===== config.mk =====
export PLATFORM = asap7
export DESIGN_NAME = interrupt_service_ctrl
export DESIGN_NICKNAME = d
export VERILOG_FILES = /design/src/rtl/interrupt_service_ctrl.sv
export SDC_FILE = /design/constraint.sdc
export NUM_CORES = 1
export LEC_CHECK = 0
export BUFFER_PORTS_ARGS = -buffer_cell BUFx4_ASAP7_75t_R
export CORE_AREA = 1 1 13.7 13.9
export CORNER = TC
export CTS_CLUSTER_DIAMETER = 5
export DETAILED_ROUTE_END_ITERATION = 16
export DIE_AREA = 0 0 14.7 14.9
export HOLD_SLACK_MARGIN = 10.0
export REMOVE_ABC_BUFFERS = 1
export SYNTH_ARGS = -nofsm -noshare
export SYNTH_HDL_FRONTEND = slang
export SYNTH_SLANG_ARGS = --single-unit

===== constraint.sdc =====
# times in ps, capacitances in fF
create_clock -name clk -period 690 [get_ports clk]
set_input_delay 172.5 -clock clk [delete_from_list [all_inputs] [get_ports clk]]
set_output_delay 172.5 -clock clk [all_outputs]
set_load 1 [all_outputs]

===== src/rtl/interrupt_service_ctrl.sv =====
// Priority resolver, in-service register and two-pulse INTA sequencer of an 8259-style PIC.
// Decisions register one cycle after the sampled INTA edge; there is no backpressure, the CPU paces the handshake.
module interrupt_service_ctrl (
    input  logic       clk,
    input  logic       rst,
    input  logic [7:0] interrupt_request_register,
    input  logic [7:0] interrupt_mask,
    input  logic       inta_n,
    input  logic [4:0] vector_base,
    input  logic       aeoi_mode,
    input  logic       rotate_on_aeoi,
    input  logic       eoi_cmd,
    input  logic       eoi_specific,
    input  logic [2:0] eoi_level,
    input  logic       eoi_rotate,
    output logic       int_out,
    output logic [7:0] clear_IRR,
    output logic       freeze,
    output logic [7:0] in_service_register,
    output logic [7:0] vector_out,
    output logic       vector_oe
);

    typedef enum logic [1:0] {S_IDLE, S_ACK1, S_WAIT2, S_ACK2} state_t;

    state_t     state_q, state_d;
    logic       inta_q, inta_d;
    logic [2:0] priority_low_q, priority_low_d;
    logic [7:0] isr_q, isr_d;
    logic       int_out_q, int_out_d;
    logic [7:0] clear_irr_q, clear_irr_d;
    logic       freeze_q, freeze_d;
    logic       vector_oe_q, vector_oe_d;
    logic [2:0] level_q, level_d;
    logic       spurious_q, spurious_d;

    logic [7:0] pending;
    logic       pend_vld, isr_vld, eoi_hit;
    logic [2:0] pend_lvl, isr_lvl, eoi_lvl, pend_rank, isr_rank;
    logic       inta_fall, inta_rise;

    // Scan from lowest to highest priority so the last hit is the winner.
    function automatic logic [3:0] resolve(input logic [7:0] bits, input logic [2:0] plow);
        logic [3:0] r;
        logic [2:0] lvl;
        r = 4'b0;
        for (int i = 8; i >= 1; i--) begin
            lvl = plow + 3'(i);
            if (bits[lvl]) r = {1'b1, lvl};
        end
        return r;
    endfunction

    always_comb begin
        pending              = interrupt_request_register & ~interrupt_mask;
        {pend_vld, pend_lvl} = resolve(pending, priority_low_q);
        {isr_vld, isr_lvl}   = resolve(isr_q, priority_low_q);
        pend_rank            = pend_lvl - priority_low_q - 3'd1;
        isr_rank             = isr_lvl - priority_low_q - 3'd1;
        inta_fall            = inta_q & ~inta_n;
        inta_rise            = ~inta_q & inta_n;

        state_d        = state_q;
        inta_d         = inta_n;
        priority_low_d = priority_low_q;
        isr_d          = isr_q;
        int_out_d      = 1'b0;
        clear_irr_d    = 8'h00;
        freeze_d       = freeze_q;
        vector_oe_d    = vector_oe_q;
        level_d        = level_q;
        spurious_d     = spurious_q;
        eoi_hit        = 1'b0;
        eoi_lvl        = 3'd0;

        // EOI acts on the pre-update ISR; a same-cycle INTA set below overrides it.
        if (eoi_cmd) begin
            if (eoi_specific) begin
                eoi_hit = isr_q[eoi_level];
                eoi_lvl = eoi_level;
            end else begin
                eoi_hit = isr_vld;
                eoi_lvl = isr_lvl;
            end
            if (eoi_hit) begin
                isr_d[eoi_lvl] = 1'b0;
                if (eoi_rotate) priority_low_d = eoi_lvl;
            end
        end

        case (state_q)
            S_IDLE: begin
                if (inta_fall) begin
                    level_d    = pend_vld ? pend_lvl : 3'd7;
                    spurious_d = ~pend_vld;
                    if (pend_vld) begin
                        isr_d[pend_lvl]       = 1'b1;
                        clear_irr_d[pend_lvl] = 1'b1;
                    end
                    freeze_d = 1'b1;
                    state_d  = S_ACK1;
                end else begin
                    int_out_d = pend_vld && (!isr_vld || (pend_rank < isr_rank));
                end
            end
            S_ACK1: begin
                if (inta_rise) state_d = S_WAIT2;
            end
            S_WAIT2: begin
                if (inta_fall) begin
                    vector_oe_d = 1'b1;
                    state_d     = S_ACK2;
                end
            end
            S_ACK2: begin
                if (inta_rise) begin
                    vector_oe_d = 1'b0;
                    freeze_d    = 1'b0;
                    if (aeoi_mode && !spurious_q) begin
                        isr_d[level_q] = 1'b0;
                        if (rotate_on_aeoi) priority_low_d = level_q;
                    end
                    state_d = S_IDLE;
                end
            end
            default: state_d = S_IDLE;
        endcase
    end

    always_ff @(posedge clk or negedge rst) begin
        if (!rst) begin
            state_q        <= S_IDLE;
            inta_q         <= 1'b1;
            priority_low_q <= 3'd7;
            isr_q          <= 8'h00;
            int_out_q      <= 1'b0;
            clear_irr_q    <= 8'h00;
            freeze_q       <= 1'b0;
            vector_oe_q    <= 1'b0;
            level_q        <= 3'd0;
            spurious_q     <= 1'b0;
        end else begin
            state_q        <= state_d;
            inta_q         <= inta_d;
            priority_low_q <= priority_low_d;
            isr_q          <= isr_d;
            int_out_q      <= int_out_d;
            clear_irr_q    <= clear_irr_d;
            freeze_q       <= freeze_d;
            vector_oe_q    <= vector_oe_d;
            level_q        <= level_d;
            spurious_q     <= spurious_d;
        end
    end

    assign int_out             = int_out_q;
    assign clear_IRR           = clear_irr_q;
    assign freeze              = freeze_q;
    assign in_service_register = isr_q;
    assign vector_oe           = vector_oe_q;
    assign vector_out          = vector_oe_q ? {vector_base, level_q} : 8'h00;

endmodule


Word level (Yosys, flattened, before mapping)
Cells that the tools add are included.
{"block": "word_totals", "register_bits": 29, "in_bits": 32, "output_inout_bits": 27, "word_cells": 161}
{"block": "op_classes", "add_sub_neg": 11, "order_cmp": 16, "eq_ne": 7, "n_mux": 90, "bitwise": 12, "reduce_logical": 15}
{"operator": "8-bit two-way mux", "count": 10}
{"operator": "4-bit two-way mux", "count": 16}
{"operator": "1-bit binary-select mux with 3-bit select", "count": 17}
{"operator": "3-bit by 4-bit less-than comparator with 1-bit output, second input constant", "count": 12}
{"operator": "3-bit two-way mux", "count": 10}
{"operator": "1-bit two-way mux", "count": 26}
{"operator": "8-bit AND", "count": 3}
{"operator": "8-bit NOT", "count": 3}
{"operator": "8-bit case mux with 2 select lines", "count": 1}
{"operator": "3-bit adder, second input constant", "count": 4}
{"operator": "1-bit demux with 3-bit select", "count": 3}
{"operator": "3-bit by 1-bit greater-or-equal comparator with 1-bit output, second input constant", "count": 3}
{"operator": "2-bit two-way mux", "count": 4}
{"operator": "2-bit != test, second input constant", "count": 4}
{"operator": "8-bit bitwise OR", "count": 1}
{"operator": "2-bit case mux with 4 select lines", "count": 1}
{"operator": "3-bit by 2-bit adder with 3-bit output, second input constant", "count": 2}
{"operator": "3-bit AND reduction", "count": 2}
{"operator": "3-bit by 1-bit subtractor with 3-bit output, second input constant", "count": 2}
{"operator": "3-bit subtractor", "count": 2}
{"operator": "1-bit logical AND", "count": 5}
{"operator": "2-bit == test, second input constant", "count": 2}
{"operator": "1-bit case mux with 2 select lines", "count": 2}
{"operator": "4-bit AND reduction", "count": 1}
{"operator": "10 further kinds", "count": 15}

Logic depth before layout (Yosys ltp)
Gate-level depths: netlist (run 1).
{"block": "depth", "ltp_word": 24, "mapped_depth": 19, "depth_no_buf": 17}

Least setup slack after synthesis (run 1)
OpenSTA, ideal clock, no wires.
{"block": "synth_path", "kind": "input port to flip-flop", "start": "input interrupt_request_register[7]", "end": "register int_out_q, in the netlist int_out", "setup_ps": 19.6, "arrival_ps": 625.1, "required_ps": 670.4, "slack_ps": 45.3, "path_stages": 17, "n_path_buf": 1, "cell_sequence": "INVx1 OR3x1 AO33x2 AO221x1 AND2x2 AOI211x1 OA31x2 OA221x2 BUFx6f FAx1 XOR2x2 AND2x2 OA211x2 AO211x2 MAJx2 NAND2x1 OA211x2"}
{"block": "synth_via", "elab_chain_cells": 18, "word_cells_on_any_way": 32, "classes_between": "add/sub: 2; order compare: 1; mux: 26; bitwise: 1; reduce/logical: 2"}
{"item": "start: declaration", "line_no": "6", "text": "input logic [7:0] interrupt_request_register,"}
{"item": "8-bit AND (*)", "line_no": "55", "text": "pending = interrupt_request_register & ~interrupt_mask;"}
{"item": "1-bit binary-select mux with 3-bit select", "line_no": "49", "text": "if (bits[lvl]) r = {1'b1, lvl};"}
{"item": "1-bit two-way mux (implied by the code)", "line_no": "49"}
{"item": "4-bit two-way mux (7 in a row)", "line_no": "49"}
{"item": "4-bit two-way mux (*)", "line_no": "49"}
{"item": "3-bit subtractor", "line_no": "58", "text": "pend_rank = pend_lvl - priority_low_q - 3'd1;"}
{"item": "3-bit by 1-bit subtractor with 3-bit output", "line_no": "58"}
{"item": "3-bit less-than comparator", "line_no": "103", "text": "int_out_d = pend_vld && (!isr_vld || (pend_rank < isr_rank));"}
{"item": "1-bit logical OR", "line_no": "103"}
{"item": "1-bit logical AND (*)", "line_no": "103"}
{"item": "1-bit two-way mux (*)", "line_no": "93", "text": "if (inta_fall) begin"}
{"item": "1-bit two-way mux (*)", "line_no": "91", "text": "case (state_q)"}
{"item": "via int_out_d", "line_no": "30", "text": "logic int_out_q, int_out_d;"}
{"item": "end signal: assignment", "line_no": "147", "text": "int_out_q <= int_out_d;"}
{"item": "end: declaration", "line_no": "30"}
Mark *: on every way through the listed nets, which the timed path passes. The rest lies on a longest branch. The select of a mux whose other input is x is not followed.
A chain may end at the register's enable or synchronous reset.

Worst setup path after layout (run 1)
{"block": "layout_path", "start": "register priority_low_q[1]", "end": "register int_out_q, in the netlist int_out"}
{"block": "layout_via", "elab_chain_cells": 17, "word_cells_on_any_way": 65, "classes_between": "add/sub: 11; order compare: 1; mux: 50; reduce/logical: 3"}
{"item": "start: declaration", "line_no": "28", "text": "logic [2:0] priority_low_q, priority_low_d;"}
{"item": "start signal: assignment", "line_no": "145", "text": "priority_low_q <= priority_low_d;"}
{"item": "3-bit adder or 1-bit binary-select mux with 3-bit select (tied branches)", "line_no": "48, 49"}
{"item": "1-bit binary-select mux with 3-bit select or 1-bit two-way mux (tied branches)", "line_no": "49"}
{"item": "1-bit two-way mux (implied by the code) or 4-bit two-way mux (tied branches)", "line_no": "49"}
{"item": "4-bit two-way mux (7 in a row)", "line_no": "49"}
{"item": "3-bit subtractor (on tied branches)", "line_no": "58, 59"}
{"item": "3-bit by 1-bit subtractor with 3-bit output (on tied branches)", "line_no": "58, 59"}
{"item": "3-bit less-than comparator", "line_no": "103"}
{"item": "1-bit logical OR", "line_no": "103"}
{"item": "1-bit logical AND (*)", "line_no": "103"}
{"item": "1-bit two-way mux (*)", "line_no": "93"}
{"item": "1-bit two-way mux (*)", "line_no": "91"}
{"item": "via int_out_d", "line_no": "30"}
Marked as above.

==> results of run 1 <==
[metrics by stage]
step / std cells / worst slack (ps)
floorplan: 488 / -103
global placement: 649 / 31.4
detailed placement: 649 / 25.5
CTS: 657 / 52.8
global route: 657 / 30.8
finish: 657 / 49.0
[layer usage]
layer	track usage (%)	vias up
M1	-	1854
M2	17.8	2669
M3	15.6	245
M4	1.36	37
M5	1.47	0
M6	0	0
M7	0	-
[sequential cells by signal (all words and copies together) (netlist names)]
| name | count |
|---|---|
| inta_q | 1 |
| in_service_register | 8 |
| vector_oe | 1 |
| clear_IRR | 8 |
| spurious_q | 1 |
| state_q | 2 |
| freeze | 1 |
| level_q | 3 |
| priority_low_q | 3 |
| int_out | 1 |
[cell usage after synthesis (all sizes together), types with 7 or more instances]
cell	count
INV	62
AO21	41
OR3	39
AND2	33
NAND2	32
DFFASRHQN	29
AND3	27
OA211	26
OA21	22
BUF	21
NOR2	20
AOI21	16
OAI21	16
OR4	14
OR2	13
AND4	9
AO22	7
XNOR2	7
[cell families (layout without fill, tap and decap cells)]
kind of cell | count (synthesis) | after routing | synth area share (%)
fa+ha+maj | 4 | 4 | 1.22
compound gates | 162 | 162 | 35.3
simple gates | 192 | 192 | 31.8
other cells | 1 | 29 | 0.0794
xor+xnor | 10 | 10 | 2.94
buf+inv | 83 | 137 | 8.73
flops | 29 | 29 | 19.9
[critical path, delay by kind of cell, from the launching register on]
kind                       cells  cell delay [ps]
xor gates and xnor gates       1               50
buffers and inverters          1               43
adders and majority gates      2               62
DFF                            1               95
AOI/OAI and AO/OA              6              174
and+or+nand+nor                8              196
[cells in the final DEF, fill, tap and decap left out, drive strengths merged, types with 3 or more instances in the layout]
| cell | Yosys | routed |
|---|---|---|
| OR2 | 13 | 13 |
| AO22 | 7 | 7 |
| TIEHI | 1 | 29 |
| AND3 | 27 | 27 |
| AND4 | 9 | 9 |
| OA22 | 3 | 3 |
| BUF | 21 | 75 |
| AOI22 | 5 | 5 |
| OR4 | 14 | 14 |
| AO221 | 3 | 3 |
| AO21 | 41 | 41 |
| DFFASRHQN | 29 | 29 |
| OAI21 | 16 | 16 |
| AOI21 | 16 | 16 |
| NAND2 | 32 | 32 |
| NOR2 | 20 | 20 |
| AO33 | 5 | 5 |
| OR3 | 39 | 39 |
| XNOR2 | 7 | 7 |
| INV | 62 | 62 |
| NOR3 | 4 | 4 |
| OA21 | 22 | 22 |
| AOI211 | 5 | 5 |
| AND2 | 33 | 33 |
| OA211 | 26 | 26 |
| XOR2 | 3 | 3 |
| OA31 | 4 | 4 |
[final timing paths]
check	startpoint	to	slack, ps	cells after the start
setup reg to reg	priority_low_q[1]	int_out	49	18
hold reg to reg	freeze	freeze	59	1
max in group asynchronous	rst	priority_low_q[2]	513	1
setup / recovery	priority_low_q[1]	int_out	49	18
hold / removal	freeze	freeze	59	1
min in group asynchronous	rst	clear_IRR[4]	129	1
[area by class of cell]
cell class | count | area, µm²
Timing Repair Buffer | 67 | 6.82
Tie cell | 29 | 1.27
Sequential cell | 29 | 11.0
Clock buffer | 8 | 0.991
Fill cell | 867 | 95.5
Inverter | 62 | 2.80
Multi-Input combinational cell | 368 | 39.3
Tap cell | 94 | 2.74
==> results_dict.tcl, run 1 <==
set metrics [dict create \
    grt_max_degree 31 \
    first_iter_violations 81 \
    cts-root-buf "BUFx4" \
    synth_ff_type "DFFASRHQNx1" \
    cp_max_fo 25 \
    drive_above_1_share_pct 36.9 \
    ios 59 \
    slew_violations 0 \
    yosys.area.top_type "DFFASRHQNx1" \
    post_drt_wl_per_cell_um 2.08 \
    cp.arrival_ps 679 \
    die_w_um 14.7 \
    finalClockSkew_ps 3.93 \
    routed-wl-m3_um 687 \
    setup_viol 0 \
    seq_area_frac_synth_pct 19.9 \
    max_cap_viol_count 0 \
    end_kind "flop" \
    ys_types 49 \
    wl_m2_um 547 \
    clkLatencyLatePin_ps 54 \
    cts_hold_buf 0 \
    yosysTopAreaCellShare_pct 19.9 \
    period_share_pct 92.9 \
    firstDrtPassIters 4 \
    gp_congestion 0.561 \
    ys_ff_latch 29 \
    antenna_left 0 \
    initial_core_util_pct 34.4 \
    drc 0 \
    max_freq_mhz 1560 \
    ys_warn_count 1 \
    grt_pass1_wl_um 2170 \
    tightest_slew_ps 90.1 \
    fin_util_pct 40.5 \
    path_class "flop to flop" \
    finalHoldViolCount 0 \
    die-area_um2 219 \
    syn_to_final_growth_pct 17.7 \
    dpl_cell_area_um2 63.9 \
    vias_per_cell 7.31 \
    port_buffers 58 \
    start_kind "flop" \
    cts_setup_buffers 0 \
    antennaDiodeCount 0 \
    min_period_ps 641 \
    route.final.wire_length_um 1370 \
    routed-wl-m4_um 103 \
    grt_usage_pct 7.52 \
    clk_path_buf_depth 2 \
    grt_overflow 0 \
    cpMostUsedCell "OA211x2" \
    cts_resized 0 \
    vias 4805 \
    fin_setup_tns_ps 0 \
    syn_inst 481 \
    async_flop_share_pct 100 \
    cts.clk_slew.worst_paths_ps 20 \
    cts_tree "built" \
    syn-cell-area_um2 55.1 \
    synthTopCellsByArea "DFFASRHQNx1, AO21x1, OR3x1, OA211x2, AND2x2" \
    path_cells "BUFx6f > NAND2x1 > OA211x2 > OR3x1 > AND2x2 > OA21x2 > OR4x1 > OA21x2 > AOI21x1 > FAx1 > XOR2x2 > AND4x1 > NOR2x1 > OA211x2 > AND3x1 > MAJx2 > NAND2x1 > OA211x2" \
    grt_pass1_vias 4383 \
    routed.top_layer "M5" \
    worst_hold_slack_ps 59.1 \
    cts_buffers 5 \
    holdCritPathClass "flop to flop" \
    status "finished clean" \
    cp_data_required_time_ps 728 \
    relSlewSlack_pct 71.9 \
    dp_hpwl_um 1110 \
    rows 47 \
    die_h_um 14.9 \
    cts.sinks 29 \
    critPathMaxStageDelay_ps 95 \
    postSynthAreaPerCell_um2 0.115 \
    final_area_um2 64.9 \
    htreeDepth 2 \
    cp_slowest_cell "DFFASRHQNx1" \
    grt_setup_unrepaired "no" \
    coreArea_um2 160 \
    nets 596 \
]
Power of run 1 is left out: the tool's default activity adds up to more than one toggle a clock period on the data nets, which glitch-free logic cannot reach.
==> inputs of run 2 (changes only) <==
- BUFFER_PORTS_ARGS: -buffer_cell BUFx4_ASAP7_75t_R -> -buffer_cell BUFx2_ASAP7_75t_R
==> results_dict.tcl, run 2 (synthesis results as in run 1) <==
set metrics [dict create \
    status "finished clean" \
    holdCritPathClass "flop to flop" \
    use_m4_pct 1.45 \
    gp_congestion 0.572 \
    path_depth 18 \
    cp.arrival_ps 681 \
    cp_slowest_cell "DFFASRHQNx1" \
    cts_tree "built" \
    cts.sinks 29 \
    register_area_um2 11.0 \
    clk_path_buf_depth 2 \
    antennaDiodeCount 0 \
    grt_usage_pct 7.60 \
    cp_data_required_time_ps 728 \
    cts_hold_buf 0 \
    coreArea_um2 160 \
    grt_overflow 0 \
    fill_cells 838 \
    finalHoldViolCount 0 \
    first_iter_violations 112 \
    end_kind "flop" \
    nets 595 \
    tightest_slew_ps 134 \
    period_share_pct 93.2 \
    path_cells "BUFx6f > NAND2x1 > OA211x2 > OR3x1 > NAND2x1 > NOR3x1 > OR4x1 > OA21x2 > AOI21x1 > FAx1 > XOR2x2 > AND4x1 > NOR2x1 > OA211x2 > AND3x1 > MAJx2 > NAND2x1 > OA211x2" \
    cp_max_fo 29 \
    post_drt_wl_per_cell_um 2.10 \
    port_buffers 58 \
    critPathMaxStageDelay_ps 93 \
    vias_per_cell 7.31 \
    path_buf_inv 1 \
    worst_hold_slack_ps 59.8 \
    drc 0 \
    ios 59 \
    finalClockSkew_ps 2.88 \
    multiInputGateArea_um2 39.3 \
    max_cap_viol_count 0 \
    grt-busiest-layer "M2" \
    min_period_ps 643 \
    reg2regPathDepth 18 \
    fin_setup_tns_ps 0 \
    dpl_worst_slack_ps 31.5 \
    crit_family "simple AND/OR/NAND/NOR gates" \
    cts_setup_buffers 0 \
    grt_pass1_wl_um 2200 \
    max_freq_mhz 1550 \
    grt_pass1_vias 4482 \
    setup_viol 0 \
    htreeDepth 2 \
    drive_above_1_share_pct 36.7 \
    initial_core_util_pct 34.4 \
    mostFrequentLayoutCell "BUFx2" \
    die-area_um2 219 \
    relSlewSlack_pct 58.0 \
    die_h_um 14.9 \
    vias 4791 \
    grt_setup_unrepaired "no" \
    path_class "flop to flop" \
    clkLatencyLatePin_ps 53 \
    slew_violations 0 \
    cts_resized 0 \
    antenna_left 0 \
    worst_slack_ps 46.8 \
    rows 47 \
    die_w_um 14.7 \
    cts.clk_slew.worst_paths_ps 19 \
    route.final.wire_length_um 1380 \
    final_cell_mix "BUFx2, INVx1, OR3x1, AO21x1" \
    whs_path_depth 1 \
    m3_usage_pct 16.1 \
    cts-root-buf "BUFx4" \
    dp_hpwl_um 1100 \
    syn_to_final_growth_pct 14.1 \
    firstDrtPassIters 3 \
    cts_buffers 5 \
    globalRoutem2Util_pct 17.8 \
    start_kind "flop" \
    grt_max_degree 31 \
]
==> run 2: cell types whose count changed in the layout (fill, tap and decap cells not counted) <==
cell | before | now
BUFx2 | 1 | 59
BUFx4 | 63 | 5
BUFx10 | 2 | 0
BUFx3 | 7 | 6
BUFx8 | 0 | 1
==> run 2: layout make-up <==
cell class | instances | area share [%]
inverter | 62 | 4.45
sequential | 29 | 17.5
tie | 29 | 2.02
tap | 94 | 4.36
multi-input combinational | 368 | 62.5
timing repair buffer | 66 | 8.02
clock buffer | 7 | 1.21
==> run 2: metrics by stage <==
stage                     cells  utilization [%]  cell area [µm²]
after floorplan             488                -             54.3
after global placement      648             38.7             62.1
after detailed placement    648             38.7             62.1
after CTS                   655             39.2             62.9
after global routing        655             39.2             62.9
final                       655             39.2             62.9
==> run 2: per-layer routing <==
layer | up-vias | wire length (µm)
M7 | - | 0
M6 | 0 | 0
M5 | 0 | 30
M4 | 38 | 100
M3 | 260 | 703
M2 | 2642 | 540
M1 | 1851 | -
==> run 2: final timing paths <==
check                             startpoint                end  slack (ps)
max                        priority_low_q[1]            int_out          47
min                                   freeze             freeze          60
max reg2reg                priority_low_q[1]            int_out          47
min reg2reg                           freeze             freeze          60
max in group asynchronous                rst  priority_low_q[2]         486
min in group asynchronous                rst       clear_IRR[4]         140
==> run 2: worst register-to-register path: cells and delay by family (launching register included) <==
family	cells	stage delay, ps
xor gates and xnor gates	1	49
adders and majority gates	2	61
and+or+nand+nor	9	227
AOI/OAI and AO/OA	5	153
DFF	1	93
buffers and inverters	1	46
Power of run 2 is left out for the same reason.
==> inputs of run 3 (changes only) <==
- clock period: 690 -> 565 ps (I/O delays scaled with it)
==> results_dict.tcl, run 3 (synthesis results as in run 1) <==
set metrics [dict create \
    cp_max_fo 5 \
    cts_tree "built" \
    fill_cells 836 \
    setup_viol 1 \
    clkLatencyLatePin_ps 54 \
    post_drt_wl_per_cell_um 1.97 \
    slew_violations 0 \
    fin_setup_tns_ps -28.9 \
    grt_pass1_wl_um 2340 \
    cp_slowest_cell "DFFASRHQNx1" \
    first_iter_violations 119 \
    start_kind "flop" \
    register_area_um2 11.0 \
    end_kind "flop" \
    drive_above_1_share_pct 45.3 \
    cp.arrival_ps 634 \
    violations "setup timing" \
    ios 59 \
    dp_hpwl_um 1200 \
    die_w_um 14.7 \
    multiInputGateArea_um2 39.4 \
    syn_to_final_growth_pct 28.4 \
    mostFrequentLayoutCell "BUFx3" \
    path_cells "BUFx6f > BUFx6f > AND2x4 > XNOR2x2 > OR3x1 > AND2x4 > BUFx3 > NOR3x1 > OR4x1 > OA21x2 > AOI21x1 > FAx1 > XOR2x2 > AND4x1 > NOR2x1 > OA211x2 > AND3x2 > MAJx2 > NAND2x1 > OA211x2" \
    initial_core_util_pct 34.4 \
    reg2regPathDepth 20 \
    relSlewSlack_pct 57.1 \
    whs_path_depth 1 \
    period_share_pct 105 \
    grt_pass1_vias 4840 \
    drc 0 \
    status "complete, but fails checks" \
    htreeDepth 2 \
    worst_slack_ps -28.9 \
    port_buffers 58 \
    fin_util_pct 44.1 \
    cts-root-buf "BUFx4" \
    die_h_um 14.9 \
    cts_hold_buf 0 \
    clk_path_buf_depth 2 \
    route.final.wire_length_um 1450 \
    die-area_um2 219 \
    gp_congestion 0.579 \
    finalHoldViolCount 0 \
    rows 47 \
    grt_usage_pct 8.06 \
    min_period_ps 594 \
    finalClockSkew_ps 3.99 \
    holdCritPathClass "flop to flop" \
    max_cap_viol_count 0 \
    antennaDiodeCount 0 \
    grt_max_degree 30 \
    cts.clk_slew.worst_paths_ps 20 \
    path_class "flop to flop" \
    cts_buffers 5 \
    firstDrtPassIters 4 \
    nets 678 \
    max_freq_mhz 1680 \
    final_cell_mix "BUFx3, BUFx2, INVx1" \
    antenna_left 0 \
    grt_setup_unrepaired "yes" \
    grt_overflow 0 \
    tightest_slew_ps 137 \
    critPathMaxStageDelay_ps 62 \
    cp_data_required_time_ps 605 \
    coreArea_um2 160 \
    cts.sinks 29 \
    vias 5171 \
    vias_per_cell 7.01 \
]
-- run 3: cell types whose count changed in the layout (fill, tap and decap cells not counted), sizes merged --
cell / previous run / this run
BUF: 73 / 156
-- run 3: what timing repair did --
| item | CTS | global route |
|---|---|---|
| cloned | 1 | 1 |
| endpoints found under the hold margin | 0 | 0 |
| setup buffers | 3 | 2 |
| setup endpoints to repair | 1 | 1 |
| pin swaps | 3 | 4 |
| resized for setup | 6 | 1 |
-- run 3: worst max-delay path: cells and delay by family (launching register included) --
kind | cells | cell delay [ps]
AND/OR/NAND/NOR | 9 | 197
AO/OA/AOI/OAI | 4 | 110
XOR/XNOR | 2 | 80
adder cells (fa/ha/maj) | 2 | 64
buffers and inverters | 3 | 63
flip-flops | 1 | 62
-- run 3: area by class of cell --
type / count / share of cell area, %
clock buffer: 7 / 1.07
inverter: 62 / 3.98
multi-input combinational: 368 / 55.7
sequential: 29 / 15.5
tap: 94 / 3.87
tie: 29 / 1.79
timing repair buffer: 149 / 18.1
-- run 3: path summary, 6_finish.rpt --
kind	from	endpoint	slack (ps)
worst min register to register	freeze	freeze	60
min in group asynchronous	rst	in_service_register[4]	109
worst max register to register	priority_low_q[1]	int_out	-29
max in group asynchronous	rst	inta_q	391
worst max-delay path	priority_low_q[1]	int_out	-29
worst min-delay path	freeze	freeze	60
-- run 3: per-stage QoR --
step / cells / cell area (µm²) / hold slack (ps) / setup slack, ps
finish: 738 / 70.8 / 59.7 / -28.9
floorplan: 488 / 54.3 / 56.6 / -228
global route: 738 / 70.8 / 61.8 / -40.3
detailed placement: 724 / 69.2 / 60.8 / -50.9
CTS: 735 / 70.4 / 60.8 / -35.6
global placement: 724 / 69.2 / 59.1 / -46.4
-- run 3: layer usage --
layer  global-route usage [%]  wire (µm)  vias up  part of all wire, %
M1                          -          -     2017                    -
M2                       19.2        547     2813                   38
M3                       16.8        739      303                   51
M4                       1.69        132       38                  9.1
M5                       1.26         32        0                  2.2
M6                          0          0        0                    0
M7                          0          0        -                    0
Power of run 3 is left out for the same reason.
